`config.mk`:
```
export PLATFORM = asap7
export DESIGN_NAME = gate_scheduler
export DESIGN_NICKNAME = d
export VERILOG_FILES = /design/src/rtl/gate_scheduler_pkg.sv /design/src/rtl/gate_scheduler_rr_arbiter.sv /design/src/rtl/gate_scheduler.sv
export SDC_FILE = /design/constraint.sdc
export NUM_CORES = 1
export LEC_CHECK = 0
export ABC_AREA = 1
export BUFFER_PORTS_ARGS = -buffer_cell BUFx4_ASAP7_75t_R
export CORE_UTILIZATION = 54
export CORNER = TC
export CTS_CLUSTER_SIZE = 10
export DETAILED_ROUTE_END_ITERATION = 10
export GPL_ROUTABILITY_DRIVEN = 0
export PLACE_DENSITY_LB_ADDON = 0.12
export SETUP_SLACK_MARGIN = 2.0
export SLEW_MARGIN = 40
export SYNTH_ARGS = -nofsm -noshare
export SYNTH_HDL_FRONTEND = slang
export SYNTH_SLANG_ARGS = --single-unit
export TNS_END_PERCENT = 1
```
`constraint.sdc`:
```
# times in ps, capacitances in fF
create_clock -name clk -period 813 [get_ports clk]
set_clock_uncertainty 5 [all_clocks]
set_input_delay 203.25 -clock clk [delete_from_list [all_inputs] [get_ports clk]]
set_output_delay 203.25 -clock clk [all_outputs]
set_load 10 [all_outputs]
```
`src/rtl/gate_scheduler_pkg.sv`:
```
// Shared definitions for the gate scheduler, gate evaluator and LSTM top level.
// Latency: none (types, constants and a width helper only).
// Backpressure: not applicable.
package gate_scheduler_pkg;

  // Default Q-format of the signed fixed-point datapath word.
  localparam int QN_DEF = 6;
  localparam int QM_DEF = 11;

  // Word width: sign bit plus integer and fractional bits.
  function automatic int gate_bw(input int qn, input int qm);
    return qn + qm + 1;
  endfunction

  localparam int BW_DEF = QN_DEF + QM_DEF + 1;

  // Scheduler phases; PH0/PH1 line up with the evaluator's two internal phases.
  typedef enum logic [1:0] {
    ST_IDLE = 2'd0,
    ST_PH0  = 2'd1,
    ST_PH1  = 2'd2
  } gate_state_e;

endpackage

```
`src/rtl/gate_scheduler_rr_arbiter.sv`:
```
// Round-robin pick: first valid requester after last_grant, wrapping modulo N.
// Latency: purely combinational.
// Backpressure: none; the caller decides whether the grant is used.
module rr_arbiter #(
  parameter int N   = 4,
  parameter int IDW = $clog2(N)
) (
  input  logic [N-1:0]   valid,
  input  logic [IDW-1:0] last_grant,
  output logic [N-1:0]   grant,
  output logic [IDW-1:0] grant_idx
);

  // Walk the requesters starting one past the last winner; take the first valid.
  always_comb begin
    logic           found;
    logic [IDW-1:0] idx;
    grant     = '0;
    grant_idx = '0;
    found     = 1'b0;
    idx       = '0;
    for (int k = 1; k <= N; k++) begin
      idx = IDW'((int'(last_grant) + k) % N);
      if (!found && valid[idx]) begin
        found      = 1'b1;
        grant[idx] = 1'b1;
        grant_idx  = idx;
      end
    end
  end

endmodule

```
`src/rtl/gate_scheduler.sv`:
```
// Time-shares one two-phase gate evaluator among N_REQ requesters, round-robin.
// Latency: 3 cycles from the accepting edge to resp_valid; one evaluation per 2 cycles.
// Backpressure: req_ready only in IDLE/PH1 and only to a valid requester; responses cannot stall.
module gate_scheduler
  import gate_scheduler_pkg::*;
#(
  parameter int QN    = QN_DEF,
  parameter int QM    = QM_DEF,
  parameter int N_REQ = 4,
  localparam int BW   = QN + QM + 1,
  localparam int IDW  = $clog2(N_REQ)
) (
  input  logic              clk,
  input  logic              reset,
  input  logic [N_REQ-1:0]  req_valid,
  input  logic [N_REQ*BW-1:0] req_operand,
  output logic [N_REQ-1:0]  req_ready,
  output logic [BW-1:0]     gate_operand,
  output logic              gate_reset,
  input  logic [BW-1:0]     gate_result,
  output logic              resp_valid,
  output logic [IDW-1:0]    resp_id,
  output logic [BW-1:0]     resp_result,
  output logic              busy
);

  gate_state_e    state_q, state_d;
  logic [IDW-1:0] last_grant_q, last_grant_d;
  logic [BW-1:0]  op_q, op_d;
  logic [IDW-1:0] id_q, id_d;
  logic           resp_valid_q, resp_valid_d;
  logic [IDW-1:0] resp_id_q, resp_id_d;

  logic [N_REQ-1:0] grant;
  logic [IDW-1:0]   grant_idx;
  logic             can_accept;
  logic             accept;

  rr_arbiter #(.N(N_REQ), .IDW(IDW)) u_arb (
    .valid      (req_valid),
    .last_grant (last_grant_q),
    .grant      (grant),
    .grant_idx  (grant_idx)
  );

  // Grants are offered only between evaluations, and never while reset is held.
  assign can_accept = reset && ((state_q == ST_IDLE) || (state_q == ST_PH1));
  assign req_ready  = can_accept ? grant : '0;
  assign accept     = |req_ready;

  // Next state, operand/index capture and response strobe.
  always_comb begin
    state_d      = state_q;
    last_grant_d = last_grant_q;
    op_d         = op_q;
    id_d         = id_q;
    resp_valid_d = (state_q == ST_PH1);
    resp_id_d    = id_q;
    case (state_q)
      ST_IDLE: if (accept) state_d = ST_PH0;
      ST_PH0:  state_d = ST_PH1;
      ST_PH1:  state_d = accept ? ST_PH0 : ST_IDLE;
      default: state_d = ST_IDLE;
    endcase
    if (accept) begin
      last_grant_d = grant_idx;
      id_d         = grant_idx;
      for (int i = 0; i < N_REQ; i++) begin
        if (req_ready[i]) op_d = req_operand[i*BW +: BW];
      end
    end
  end

  // State and capture registers; reset discards any in-flight evaluation.
  always_ff @(posedge clk or negedge reset) begin
    if (!reset) begin
      state_q      <= ST_IDLE;
      last_grant_q <= IDW'(N_REQ - 1);
      op_q         <= '0;
      id_q         <= '0;
      resp_valid_q <= 1'b0;
      resp_id_q    <= '0;
    end else begin
      state_q      <= state_d;
      last_grant_q <= last_grant_d;
      op_q         <= op_d;
      id_q         <= id_d;
      resp_valid_q <= resp_valid_d;
      resp_id_q    <= resp_id_d;
    end
  end

  // Evaluator is held in phase 0 whenever no evaluation is running.
  assign gate_operand = op_q;
  assign gate_reset   = (state_q == ST_IDLE);
  assign busy         = (state_q != ST_IDLE);
  assign resp_valid   = resp_valid_q;
  assign resp_id      = resp_id_q;
  assign resp_result  = gate_result;

endmodule
```
`asap7_excerpts/config.mk`:
```
# Some lines of asap7/config.mk
# A value set with ?= is a default, which the design's own settings replace.
export DONT_USE_CELLS          = *x1p*_ASAP7* *xp*_ASAP7*
export DONT_USE_CELLS          += SDF* ICG*
export MIN_ROUTING_LAYER       ?= M2
export MIN_CLK_ROUTING_LAYER   ?= M4
export MAX_ROUTING_LAYER       ?= M7
```
`asap7_excerpts/tech.lef`:
```
# Some lines of asap7/lef/asap7_tech_1x_201209.lef
LAYER M2
  TYPE ROUTING ;
  DIRECTION HORIZONTAL ;
  WIDTH 0.018 ;
  PITCH 0.045 0.036 ;
END M2
LAYER M3
  TYPE ROUTING ;
  DIRECTION VERTICAL ;
  PITCH 0.036 ;
  WIDTH 0.018 ;
END M3
LAYER M4
  TYPE ROUTING ;
  DIRECTION HORIZONTAL ;
  PITCH 0.048 ;
  WIDTH 0.024 ;
END M4
LAYER M5
  TYPE ROUTING ;
  DIRECTION VERTICAL ;
  PITCH 0.048 ;
  WIDTH 0.024 ;
END M5
LAYER M6
  TYPE ROUTING ;
  DIRECTION HORIZONTAL ;
  PITCH 0.064 ;
  WIDTH 0.032 ;
END M6
LAYER M7
  TYPE ROUTING ;
  DIRECTION VERTICAL ;
  PITCH 0.064 ;
  WIDTH 0.032 ;
  TYPE ROUTING ;
  DIRECTION VERTICAL ;
END M7
# Some lines of asap7/lef/asap7sc7p5t_28_R_1x_220121a.lef
SITE asap7sc7p5t
  CLASS CORE ;
  SIZE 0.054 BY 0.270 ;
END asap7sc7p5t
```
`asap7_excerpts/setRC.tcl`:
```
# Some lines of asap7/setRC.tcl
# kohm/um and fF/um, for estimates until the routed wires are extracted.
set_layer_rc -layer M2 -resistance 4.62311E-02 -capacitance 1.84542E-01
set_layer_rc -layer M3 -resistance 3.63251E-02 -capacitance 1.53955E-01
set_layer_rc -layer M4 -resistance 2.03083E-02 -capacitance 1.89434E-01
set_layer_rc -layer M5 -resistance 1.93005E-02 -capacitance 1.71593E-01
set_layer_rc -layer M6 -resistance 1.18619E-02 -capacitance 1.76146E-01
set_layer_rc -layer M7 -resistance 1.25311E-02 -capacitance 1.47030E-01
set_wire_rc -signal -resistance 3.23151E-02 -capacitance 1.73323E-01
set_wire_rc -clock -resistance 5.13971E-02 -capacitance 1.44549E-01
```
`asap7_excerpts/cells.lib`:
```
/* Parts of the Liberty data used for synthesis and timing (excerpt, values as in the source).
   Cells: for some kinds of gate, the type with the most total area after synthesis of the first
   run. Some cells of the worst setup path after synthesis of the first run are included. Some of
   that path's arcs have their delay table, with only the index points near the path's slews and
   loads. All files have the units and conditions of the first. Everything else is left out. */
/* asap7/lib/NLDM/asap7sc7p5t_AO_RVT_TT_nldm_211120.lib.gz */
library (asap7sc7p5t_AO_RVT_TT_nldm_211120) {
  delay_model : table_lookup;
  capacitive_load_unit (1,ff);
  leakage_power_unit : "1pW";
  time_unit : "1ps";
  voltage_unit : "1V";
  input_threshold_pct_fall : 50;
  input_threshold_pct_rise : 50;
  nom_temperature : 25;
  nom_voltage : 0.7;
  output_threshold_pct_fall : 50;
  output_threshold_pct_rise : 50;
  slew_lower_threshold_pct_fall : 10;
  slew_lower_threshold_pct_rise : 10;
  slew_upper_threshold_pct_fall : 90;
  slew_upper_threshold_pct_rise : 90;
  operating_conditions (PVT_0P7V_25C) {
    process : 1;
    temperature : 25;
    voltage : 0.7;
  }
  lu_table_template (delay_template_7x7_x1) {
    variable_1 : input_net_transition;
    variable_2 : total_output_net_capacitance;
  }
  cell (AOI21x1_ASAP7_75t_R) {
    area : 0.11664;
    leakage_power () {
      value : 126.959;
    }
    pin (Y) {
      direction : output;
      function : "(!A1 * !B) + (!A2 * !B)";
      timing () {
        related_pin : "A2";
        timing_sense : negative_unate;
        timing_type : combinational;
        cell_fall (delay_template_7x7_x1) {
          index_1 ("20, 40");
          index_2 ("0.72, 1.44");
          values ( \
            "10.9649, 13.3614", \
            "13.8808, 16.7794" \
          );
        }
      }
    }
    pin (A1) {
      direction : input;
      capacitance : 1.11252;
    }
    pin (A2) {
      direction : input;
      capacitance : 0.963289;
    }
    pin (B) {
      direction : input;
      capacitance : 1.13437;
    }
  }
}
/* asap7/lib/NLDM/asap7sc7p5t_INVBUF_RVT_TT_nldm_220122.lib.gz */
library (asap7sc7p5t_INVBUF_RVT_TT_nldm_211120) {
  lu_table_template (delay_template_7x7_x1) {
    variable_1 : input_net_transition;
    variable_2 : total_output_net_capacitance;
  }
  cell (BUFx3_ASAP7_75t_R) {
    area : 0.08748;
    pin (Y) {
      direction : output;
      function : "A";
      timing () {
        related_pin : "A";
        timing_sense : positive_unate;
        timing_type : combinational;
        cell_rise (delay_template_7x7_x1) {
          index_1 ("20, 40");
          index_2 ("2.88, 5.76, 11.52");
          values ( \
            "22.7706, 26.961, 34.7612", \
            "28.069, 32.3295, 40.228" \
          );
        }
      }
    }
    pin (A) {
      direction : input;
      capacitance : 0.62959;
    }
  }
  cell (INVx1_ASAP7_75t_R) {
    area : 0.04374;
    pin (Y) {
      direction : output;
      function : "!A";
      timing () {
        related_pin : "A";
        timing_sense : negative_unate;
        timing_type : combinational;
        cell_rise (delay_template_7x7_x1) {
          index_1 ("10, 20");
          index_2 ("2.88, 5.76, 11.52");
          values ( \
            "17.3129, 28.738, 51.4415", \
            "21.1646, 32.4575, 55.0418" \
          );
        }
      }
    }
    pin (A) {
      direction : input;
      capacitance : 0.619928;
    }
  }
}
/* asap7/lib/NLDM/asap7sc7p5t_OA_RVT_TT_nldm_211120.lib.gz */
library (asap7sc7p5t_OA_RVT_TT_nldm_211120) {
  lu_table_template (delay_template_7x7_x1) {
    variable_1 : input_net_transition;
    variable_2 : total_output_net_capacitance;
  }
  cell (OAI21x1_ASAP7_75t_R) {
    area : 0.11664;
    leakage_power () {
      value : 140.085;
    }
    pin (Y) {
      direction : output;
      function : "(!A1 * !A2) + (!B)";
      timing () {
        related_pin : "A2";
        timing_sense : negative_unate;
        timing_type : combinational;
        cell_fall (delay_template_7x7_x1) {
          index_1 ("20, 40, 80");
          index_2 ("1.44, 2.88");
          values ( \
            "13.4981, 17.8524", \
            "16.9359, 21.9755", \
            "21.7487, 28.0838" \
          );
        }
      }
    }
    pin (A1) {
      direction : input;
      capacitance : 1.1124;
    }
    pin (A2) {
      direction : input;
      capacitance : 0.952497;
    }
    pin (B) {
      direction : input;
      capacitance : 1.25069;
    }
  }
}
/* asap7/lib/NLDM/asap7sc7p5t_SEQ_RVT_TT_nldm_220123.lib */
library (asap7sc7p5t_SEQ_RVT_TT_nldm_220123) {
  cell (DFFASRHQNx1_ASAP7_75t_R) {
    area : 0.37908;
    leakage_power () {
      value : 288.555;
    }
    pin (QN) {
      direction : output;
      function : "IQN";
    }
    pin (CLK) {
      direction : input;
      capacitance : 0.462899;
    }
    pin (D) {
      direction : input;
      capacitance : 0.561679;
    }
    pin (RESETN) {
      direction : input;
      capacitance : 0.73979;
    }
    pin (SETN) {
      direction : input;
      capacitance : 1.07945;
    }
    ff (IQN,IQNN) {
      clear : "!SETN";
      clocked_on : "CLK";
      next_state : "!D";
      preset : "!RESETN";
    }
  }
}
/* asap7/lib/NLDM/asap7sc7p5t_SIMPLE_RVT_TT_nldm_211120.lib.gz */
library (asap7sc7p5t_SIMPLE_RVT_TT_nldm_211120) {
  lu_table_template (delay_template_7x7_x1) {
    variable_1 : input_net_transition;
    variable_2 : total_output_net_capacitance;
  }
  cell (NAND3x1_ASAP7_75t_R) {
    area : 0.16038;
    pin (Y) {
      direction : output;
      function : "(!A) + (!B) + (!C)";
      timing () {
        related_pin : "C";
        timing_sense : negative_unate;
        timing_type : combinational;
        cell_rise (delay_template_7x7_x1) {
          index_1 ("10, 20");
          index_2 ("0.72, 1.44, 2.88, 5.76");
          values ( \
            "15.9856, 19.0814, 24.9986, 36.5961", \
            "19.6811, 22.6392, 28.6298, 40.2917" \
          );
        }
      }
    }
    pin (A) {
      direction : input;
      capacitance : 1.29358;
    }
    pin (B) {
      direction : input;
      capacitance : 1.26033;
    }
    pin (C) {
      direction : input;
      capacitance : 1.208;
    }
  }
  cell (NOR2x1_ASAP7_75t_R) {
    area : 0.08748;
    pin (Y) {
      direction : output;
      function : "(!A * !B)";
      timing () {
        related_pin : "B";
        timing_sense : negative_unate;
        timing_type : combinational;
        cell_rise (delay_template_7x7_x1) {
          index_1 ("5, 10, 20");
          index_2 ("1.44, 2.88, 5.76");
          values ( \
            "11.1629, 16.8677, 28.0452", \
            "12.7294, 18.3724, 29.6078", \
            "15.8252, 21.623, 32.8967" \
          );
        }
      }
    }
    pin (A) {
      direction : input;
      capacitance : 1.00136;
    }
    pin (B) {
      direction : input;
      capacitance : 1.01718;
    }
  }
  cell (NOR3x1_ASAP7_75t_R) {
    area : 0.16038;
    leakage_power () {
      value : 93.686;
    }
    pin (Y) {
      direction : output;
      function : "(!A * !B * !C)";
    }
    pin (A) {
      direction : input;
      capacitance : 1.31584;
    }
    pin (B) {
      direction : input;
      capacitance : 1.27821;
    }
    pin (C) {
      direction : input;
      capacitance : 1.2352;
    }
  }
  cell (OR2x2_ASAP7_75t_R) {
    area : 0.08748;
    leakage_power () {
      value : 150.186;
    }
    pin (Y) {
      direction : output;
      function : "(A) + (B)";
    }
    pin (A) {
      direction : input;
      capacitance : 0.506717;
    }
    pin (B) {
      direction : input;
      capacitance : 0.520764;
    }
  }
}
```
The excerpt's cells in the synthesized netlist of the first run
Instances and area
  DFFASRHQNx1: count 27, area 10.235 um^2
  AOI21x1: count 40, area 4.666 um^2
  OAI21x1: count 28, area 3.266 um^2
  OR2x2: count 36, area 3.149 um^2
  NOR3x1: count 18, area 2.887 um^2
  NOR2x1: count 31, area 2.712 um^2
  INVx1: count 54, area 2.362 um^2
  NAND3x1: count 12, area 1.925 um^2
  BUFx3: count 6, area 0.525 um^2
  types not in the excerpt (16): count 105, area 9.929 um^2
  total: count 357, area 41.655 um^2

Cell delays on the worst setup path before layout of the first run
Ideal clock, no wire load.
Start of the path
  kind: input port to output port
  input arrival: 203.2 ps
Arc by arc
  INVx1: arc A -> Y, edges rise -> fall, input slew 0.0 ps, fanout 1, load capacitance 1.01 fF, cell delay 5.3 ps
  NOR2x1: arc B -> Y, edges fall -> rise, input slew 7.8 ps, fanout 2, load capacitance 1.97 fF, cell delay 14.1 ps
  OAI21x1: arc A2 -> Y, edges rise -> fall, input slew 21.5 ps, fanout 2, load capacitance 1.99 fF, cell delay 15.4 ps
  NAND2x1: arc B -> Y, edges fall -> rise, input slew 19.2 ps, fanout 2, load capacitance 2.48 fF, cell delay 20.7 ps
  INVx1: arc A -> Y, edges rise -> fall, input slew 29.3 ps, fanout 2, load capacitance 1.58 fF, cell delay 16.0 ps
  NOR2x1: arc B -> Y, edges fall -> rise, input slew 17.6 ps, fanout 4, load capacitance 3.43 fF, cell delay 23.0 ps
  AOI21x1: arc A2 -> Y, edges rise -> fall, input slew 34.7 ps, fanout 1, load capacitance 1.15 fF, cell delay 14.8 ps
  NAND3x1: arc C -> Y, edges fall -> rise, input slew 19.9 ps, fanout 2, load capacitance 1.74 fF, cell delay 23.8 ps
  BUFx3: arc A -> Y, edges rise -> rise, input slew 29.1 ps, fanout 10, load capacitance 6.96 fF, cell delay 31.0 ps
  BUFx3: arc A -> Y, edges rise -> rise, input slew 24.8 ps, fanout 10, load capacitance 9.66 fF, cell delay 33.5 ps
  NAND2x1: arc B -> Y, edges rise -> fall, input slew 32.4 ps, fanout 1, load capacitance 0.62 fF, cell delay 11.4 ps
  INVx1: arc A -> Y, edges fall -> rise, input slew 13.0 ps, fanout 1, load capacitance 10.00 fF, cell delay 46.5 ps
End of the path
  arrival: 459.0 ps
  required time: 604.8 ps
  path slack: 145.8 ps

==> flow_metrics.env, run 1 <==
export IMPL_nets=554
export IMPL_setup_viol=0
export IMPL_yosys_area_top_type="DFFASRHQNx1"
export IMPL_dr_pass1_iters=4
export IMPL_first_iter_violations=28
export IMPL_hp_class="reg2reg"
export IMPL_route_detailed_drc=0
export IMPL_holdPathStages=1
export IMPL_chipWidth_um=10.8
export IMPL_postCtsSetupBuffers=0
export IMPL_drt_wirelength_per_cell_um=1.66
export IMPL_reg2reg_slack_ps=246
export IMPL_synth_area_leaders="DFFASRHQNx1 25%, AOI21x1 11%, OAI21x1 7.8%"
export IMPL_final_area_um2=52.1
export IMPL_run_status="complete, no violations"
export IMPL_die_area_um2=116
export IMPL_synthXorXnorAreaFrac_pct=0.770
export IMPL_dpl_worst_slack_ps=163
export IMPL_rsz0062_at_grt="false"
export IMPL_timing_max_cap_violations=0
export IMPL_grt_pass1_wl_um=1400
export IMPL_yosys_warnings=1
export IMPL_p_seq_share_pct=15.9
export IMPL_synth_cell_types=25
export IMPL_period_minus_slack_ps=649
export IMPL_post_route_period_util_pct=79.8
export IMPL_power_switching_uw=310
export IMPL_tightest_slew_ps=168
export IMPL_cts_root_buf="BUFx2"
export IMPL_ctsResizeCount=0
export IMPL_overflow=0
export IMPL_slew_violations=0
export IMPL_synth_simple_gate_area_share_pct=39.1
export IMPL_diodes=0
export IMPL_crit_arrival_ps=441
export IMPL_cts_buffers=3
export IMPL_timing_rr_end="id_q[0]"
export IMPL_end_kind="output port"
export IMPL_holdPathEnd="resp_id[1]"
export IMPL_synth_seq_area_share_pct=24.6
export IMPL_ant_nets=0
export IMPL_worstSetupPathType="in2out"
export IMPL_internal_power_uw=235
export IMPL_synth_area_um2=41.7
export IMPL_swShare_pct=56.9
export IMPL_clkLatencyLatePin_ps=51
export IMPL_ioPinCount=141
export IMPL_initial_utilization_pct=55.1
export IMPL_num_vias=3143
export IMPL_syn_inst=357
export IMPL_placed_cell_area_um2=51.8
export IMPL_grt_max_degree=38
export IMPL_pwr_share_comb_pct=81.0
export IMPL_layout_common_cells="104 x BUFx4, 54 x INVx1, 40 x AOI21x1, 36 x OR2x2, 31 x NOR2x1"
export IMPL_synth_comb_area_leader="simple AND/OR/NAND/NOR gates"
export IMPL_ys_ff_latch=27
export IMPL_p_total_uw=545
export IMPL_hold_viol_final=0
export IMPL_grt_pass1_vias=3230
export IMPL_drive_gt1_share_pct=37.2
export IMPL_cts_tree="built"
export IMPL_synth_compound_area_share_pct=19.9
export IMPL_clk_pin_slew_ps=45
export IMPL_vias_per_cell=6.03
export IMPL_worstReg2RegStart="last_grant_q[0]"
export IMPL_portBuffers=104
export IMPL_finalSetupTns_ps=0
export IMPL_r2r_cells=12
export IMPL_drt_m2_wl_um=297
export IMPL_final_common_cell="BUFx4"
export IMPL_crit_fanout=9
export IMPL_pwr_share_clk_pct=3.1
export IMPL_drt_total_wl_um=863
export IMPL_track_usage_pct=9.37
export IMPL_ir_worst_vdd_mv=3.12
export IMPL_fin_ws_ps=164
export IMPL_cts_sinks=27
export IMPL_syn2layout_area_growth_pct=25.0
export IMPL_core_area_um2=75.6
export IMPL_clk_path_buf_depth=2
export IMPL_dr_wl_m3_um=397
export IMPL_dp_hpwl_um=682
export IMPL_slew_headroom_pct=47.4
export IMPL_row_count=32
export IMPL_die_h_um=10.8
export IMPL_wl_m4_um=91
export IMPL_powerDensity_nw_per_um2=10500
export IMPL_hp_start="id_q[1]"
export IMPL_synthAdderAreaFrac_pct=0
export IMPL_yosys_area_top_type_share_pct=24.6
export IMPL_crit_required_ps=605
export IMPL_hold_buffers=0
export IMPL_synth_area_per_cell_um2=0.117
export IMPL_critPathLaunchType="input port"
export IMPL_cts_htree_levels=1
export IMPL_p_leak_uw=0.0393
export IMPL_fmax_mhz=1540
## cell usage after synthesis
cell / count
BUFx12f: 2
AO21x1: 3
OR2x2: 36
TIEHIx1: 1
NOR3x1: 18
AND2x2: 14
BUFx6f: 8
NAND2x1: 26
BUFx3: 6
INVx1: 54
AND3x1: 20
INVx4: 1
OAI21x1: 28
BUFx2: 23
NAND3x1: 12
NOR2x2: 1
OA21x2: 1
XNOR2x2: 1
DFFASRHQNx1: 27
XOR2x2: 1
BUFx4f: 1
AOI21x1: 40
OR3x1: 1
NAND2x2: 1
NOR2x1: 31
## power by group through the flow
stage                     clock network (uW)  registers, uW  logic, uW
after global placement                     0           88.0        441
after CTS                               17.3           86.8        445
final                                   16.9           86.7        441
after floorplan                            0           81.1        416
after global routing                    18.2           88.3        463
after detailed placement                   0           88.4        444
## through the flow
stage / hold slack [ps] / instances / util, %
2_1_floorplan: 43.7 / 383 / -
3_3_place_gp: 44.1 / 517 / 68.5
3_5_place_dp: 44.8 / 517 / 68.5
4_1_cts: 43.2 / 521 / 68.9
5_1_grt: 46.9 / 521 / 68.9
6_report: 42.5 / 521 / 68.9
## cells by family (layout without fill, tap and decap cells)
family          after synthesis  after routing
xor+xnor                      2              2
other cells                   1             27
compound gates               72             72
simple gates                160            160
buf+inv                      95            169
flops                        27             27
## area by class of cell
cell class,instances,area [um^2]
sequential,27,10.2
tie,27,1.18
tap,64,1.87
clock buffer,4,0.292
inverter,55,2.45
timing repair buffer,110,11.1
fill,465,23.5
multi-input combinational,234,24.9
## critical path, cell delays in order
cell     delay, ps
BUFx4           20
INVx1            9
NOR2x1          15
OAI21x1         19
NAND2x1         26
NOR2x2          35
NAND3x1         29
INVx1           16
OAI21x1         17
INVx1           12
BUFx4           36
## metal layers
metal	share of wire [%]	global-route usage (%)	vias up
M1	-	-	1270
M5	8.8	4.07	2
M7	0	0	-
M4	11	2.78	98
M3	46	18.8	172
M2	34	20.1	1601
M6	0	0.0573	0
## worst max path at each step
stage | slack (ps) | end | from
2_1_floorplan | 146 | req_ready[1] | req_valid[3]
3_3_place_gp | 165 | req_ready[3] | req_valid[3]
3_5_place_dp | 163 | req_ready[3] | req_valid[3]
4_1_cts | 163 | req_ready[3] | req_valid[3]
5_1_grt | 145 | req_ready[3] | last_grant_q[0]
6_report | 164 | req_ready[3] | req_valid[3]
## flip-flops by register name, indices dropped and copies added (netlist names)
register,flops
id_q,2
resp_id,2
last_grant_q,2
gate_operand,18
resp_valid,1
state_q,2
No activity file was read; power rests on OpenSTA's default activity.
==> inputs of run 2 (changes only) <==
--- a/config.mk
+++ b/config.mk
@@ -7,7 +7,7 @@
 export LEC_CHECK = 0
 export ABC_AREA = 1
 export BUFFER_PORTS_ARGS = -buffer_cell BUFx4_ASAP7_75t_R
-export CORE_UTILIZATION = 54
+export CORE_UTILIZATION = 50
 export CORNER = TC
 export CTS_CLUSTER_SIZE = 10
 export DETAILED_ROUTE_END_ITERATION = 10
==> constraint.sdc (replaced) <==
# times in ps, capacitances in fF
create_clock -name clk -period 660 [get_ports clk]
set_clock_uncertainty 5 [all_clocks]
set_input_delay 165 -clock clk [delete_from_list [all_inputs] [get_ports clk]]
set_output_delay 165 -clock clk [all_outputs]
set_load 10 [all_outputs]
==> flow_metrics.env, run 2 (synthesized netlist as in run 1, its figures left out) <==
export IMPL_holdPathEnd="resp_id[1]"
export IMPL_clk_path_buf_depth=2
export IMPL_period_minus_slack_ps=613
export IMPL_cts_sinks=27
export IMPL_syn2layout_area_growth_pct=25.2
export IMPL_critPathLaunchType="register"
export IMPL_postCtsSetupBuffers=0
export IMPL_cpLargestDelayFamily="flip-flops"
export IMPL_hp_start="id_q[1]"
export IMPL_critPathMaxStageDelay_ps=120
export IMPL_powerDensity_nw_per_um2=12900
export IMPL_drt_wirelength_per_cell_um=1.73
export IMPL_r2r_cells=12
export IMPL_clkLatencyLatePin_ps=52
export IMPL_first_iter_violations=26
export IMPL_ctsResizeCount=0
export IMPL_largest_reg_flops=18
export IMPL_timing_rr_end="id_q[0]"
export IMPL_tightest_slew_ps=164
export IMPL_vias_per_cell=5.93
export IMPL_timing_max_cap_violations=0
export IMPL_route_detailed_drc=0
export IMPL_critical_path_cell_chain="INVx1 > AND2x2 > OAI21x1 > NAND2x2 > NOR2x2 > NAND3x1 > INVx1 > OAI21x1 > INVx1 > BUFx4"
export IMPL_critical_path_buf_inv_count=4
export IMPL_slew_violations=0
export IMPL_chipWidth_um=11.1
export IMPL_clk_pin_slew_ps=47
export IMPL_row_count=33
export IMPL_whs_ps=44.8
export IMPL_hp_class="reg2reg"
export IMPL_path_common_cell="INVx1"
export IMPL_crit_required_ps=490
export IMPL_cts_htree_levels=1
export IMPL_ir_worst_vdd_mv=3.79
export IMPL_die_area_um2=124
export IMPL_crit_fanout=16
export IMPL_fmax_mhz=1630
export IMPL_rsz0062_at_grt="false"
export IMPL_nets=554
export IMPL_ant_nets=0
export IMPL_setup_viol=0
export IMPL_holdPathStages=1
export IMPL_drt_m2_wl_um=330
export IMPL_portBuffers=104
export IMPL_cts_tree="built"
export IMPL_p_leak_uw=0.0393
export IMPL_crit_arrival_ps=443
export IMPL_track_usage_pct=9.09
export IMPL_reg2reg_slack_ps=96
export IMPL_grt_pass1_wl_um=1450
export IMPL_num_vias=3099
export IMPL_hold_viol_final=0
export IMPL_wl_m4_um=109
export IMPL_finalSetupTns_ps=0
export IMPL_dp_hpwl_um=711
export IMPL_slew_headroom_pct=48.7
export IMPL_drt_total_wl_um=903
export IMPL_drive_gt1_share_pct=37.2
export IMPL_cts_buffers=3
export IMPL_die_h_um=11.1
export IMPL_cts_root_buf="BUFx2"
export IMPL_diodes=0
export IMPL_cp_slowest_cell="DFFASRHQNx1"
export IMPL_end_kind="output port"
export IMPL_dr_pass1_iters=2
export IMPL_grt_max_degree=38
export IMPL_final_common_cell="BUFx4"
export IMPL_layout_common_cells="104 x BUFx4, 54 x INVx1, 40 x AOI21x1, 36 x OR2x2, 31 x NOR2x1"
export IMPL_grt_pass1_vias=3125
export IMPL_initial_utilization_pct=51.5
export IMPL_hold_buffers=0
export IMPL_overflow=0
export IMPL_run_status="complete, no violations"
export IMPL_dr_wl_m3_um=403
export IMPL_core_area_um2=80.8
export IMPL_worstReg2RegStart="last_grant_q[0]"
export IMPL_ioPinCount=141
export IMPL_worstSetupPathType="reg2out"
export IMPL_post_route_period_util_pct=92.8
[run 2: cell counts in the layout (fill, tap and decap cells not counted)]
No cell type changed its count.
[run 2: worst max-delay path by stage]
stage | start | end | slack [ps] | cells after the start
finish | last_grant_q[0] | req_ready[3] | 47 | 10
global route | last_grant_q[0] | req_ready[3] | 27 | 10
CTS | last_grant_q[0] | req_ready[3] | 45 | 10
detailed placement | req_valid[3] | id_q[0] | 60 | 14
global placement | req_valid[3] | id_q[0] | 73 | 14
floorplan | req_valid[3] | req_ready[1] | 69 | 12
[run 2: per-layer routing]
| layer | vias to the layer above | GRT usage (%) | share of wire, % |
|---|---|---|---|
| M1 | 1270 | - | - |
| M2 | 1558 | 20.7 | 37 |
| M3 | 189 | 17.4 | 45 |
| M4 | 82 | 2.94 | 12 |
| M5 | 0 | 3.36 | 6.5 |
| M6 | 0 | 0 | 0 |
| M7 | - | 0 | 0 |
[run 2: through the flow]
stage / total power [uW] / cell area, um^2 / setup WS, ps / utilization (%) / instances
detailed placement: 658 / 51.8 / 59.7 / 64.1 / 519
CTS: 678 / 52.1 / 44.8 / 64.5 / 523
global placement: 651 / 51.8 / 72.5 / 64.1 / 519
finish: 672 / 52.1 / 47.2 / 64.5 / 523
floorplan: 612 / 42.8 / 69.3 / - / 383
global route: 702 / 52.1 / 27.0 / 64.5 / 523
[run 2: area by class of cell]
class,instances,area (um^2)
tie cells,27,1.18
repair buffers,110,11.1
inverters,55,2.45
fillers,458,28.7
flip-flops and latches,27,10.2
multi-input cells,234,24.9
well taps,66,1.92
clock buffers,4,0.292
[run 2: power by group]
group	switching, uW	total, uW	leakage, uW	internal (uW)
registers	19.8	107	0.00465	87.2
clock network	14.8	21.0	0.000273	6.23
logic	348	545	0.0344	196
[run 2: worst register-to-register path: stages, from the launching register on]
cell and delay [ps]:
DFFASRHQNx1 122, INVx1 47, AND2x2 36, OAI21x1 19, NAND2x2 19, NOR2x2 35
NAND3x1 19, NAND3x1 23, BUFx3 59, OAI21x1 25, NAND2x1 83, NAND2x1 38
OAI21x1 14
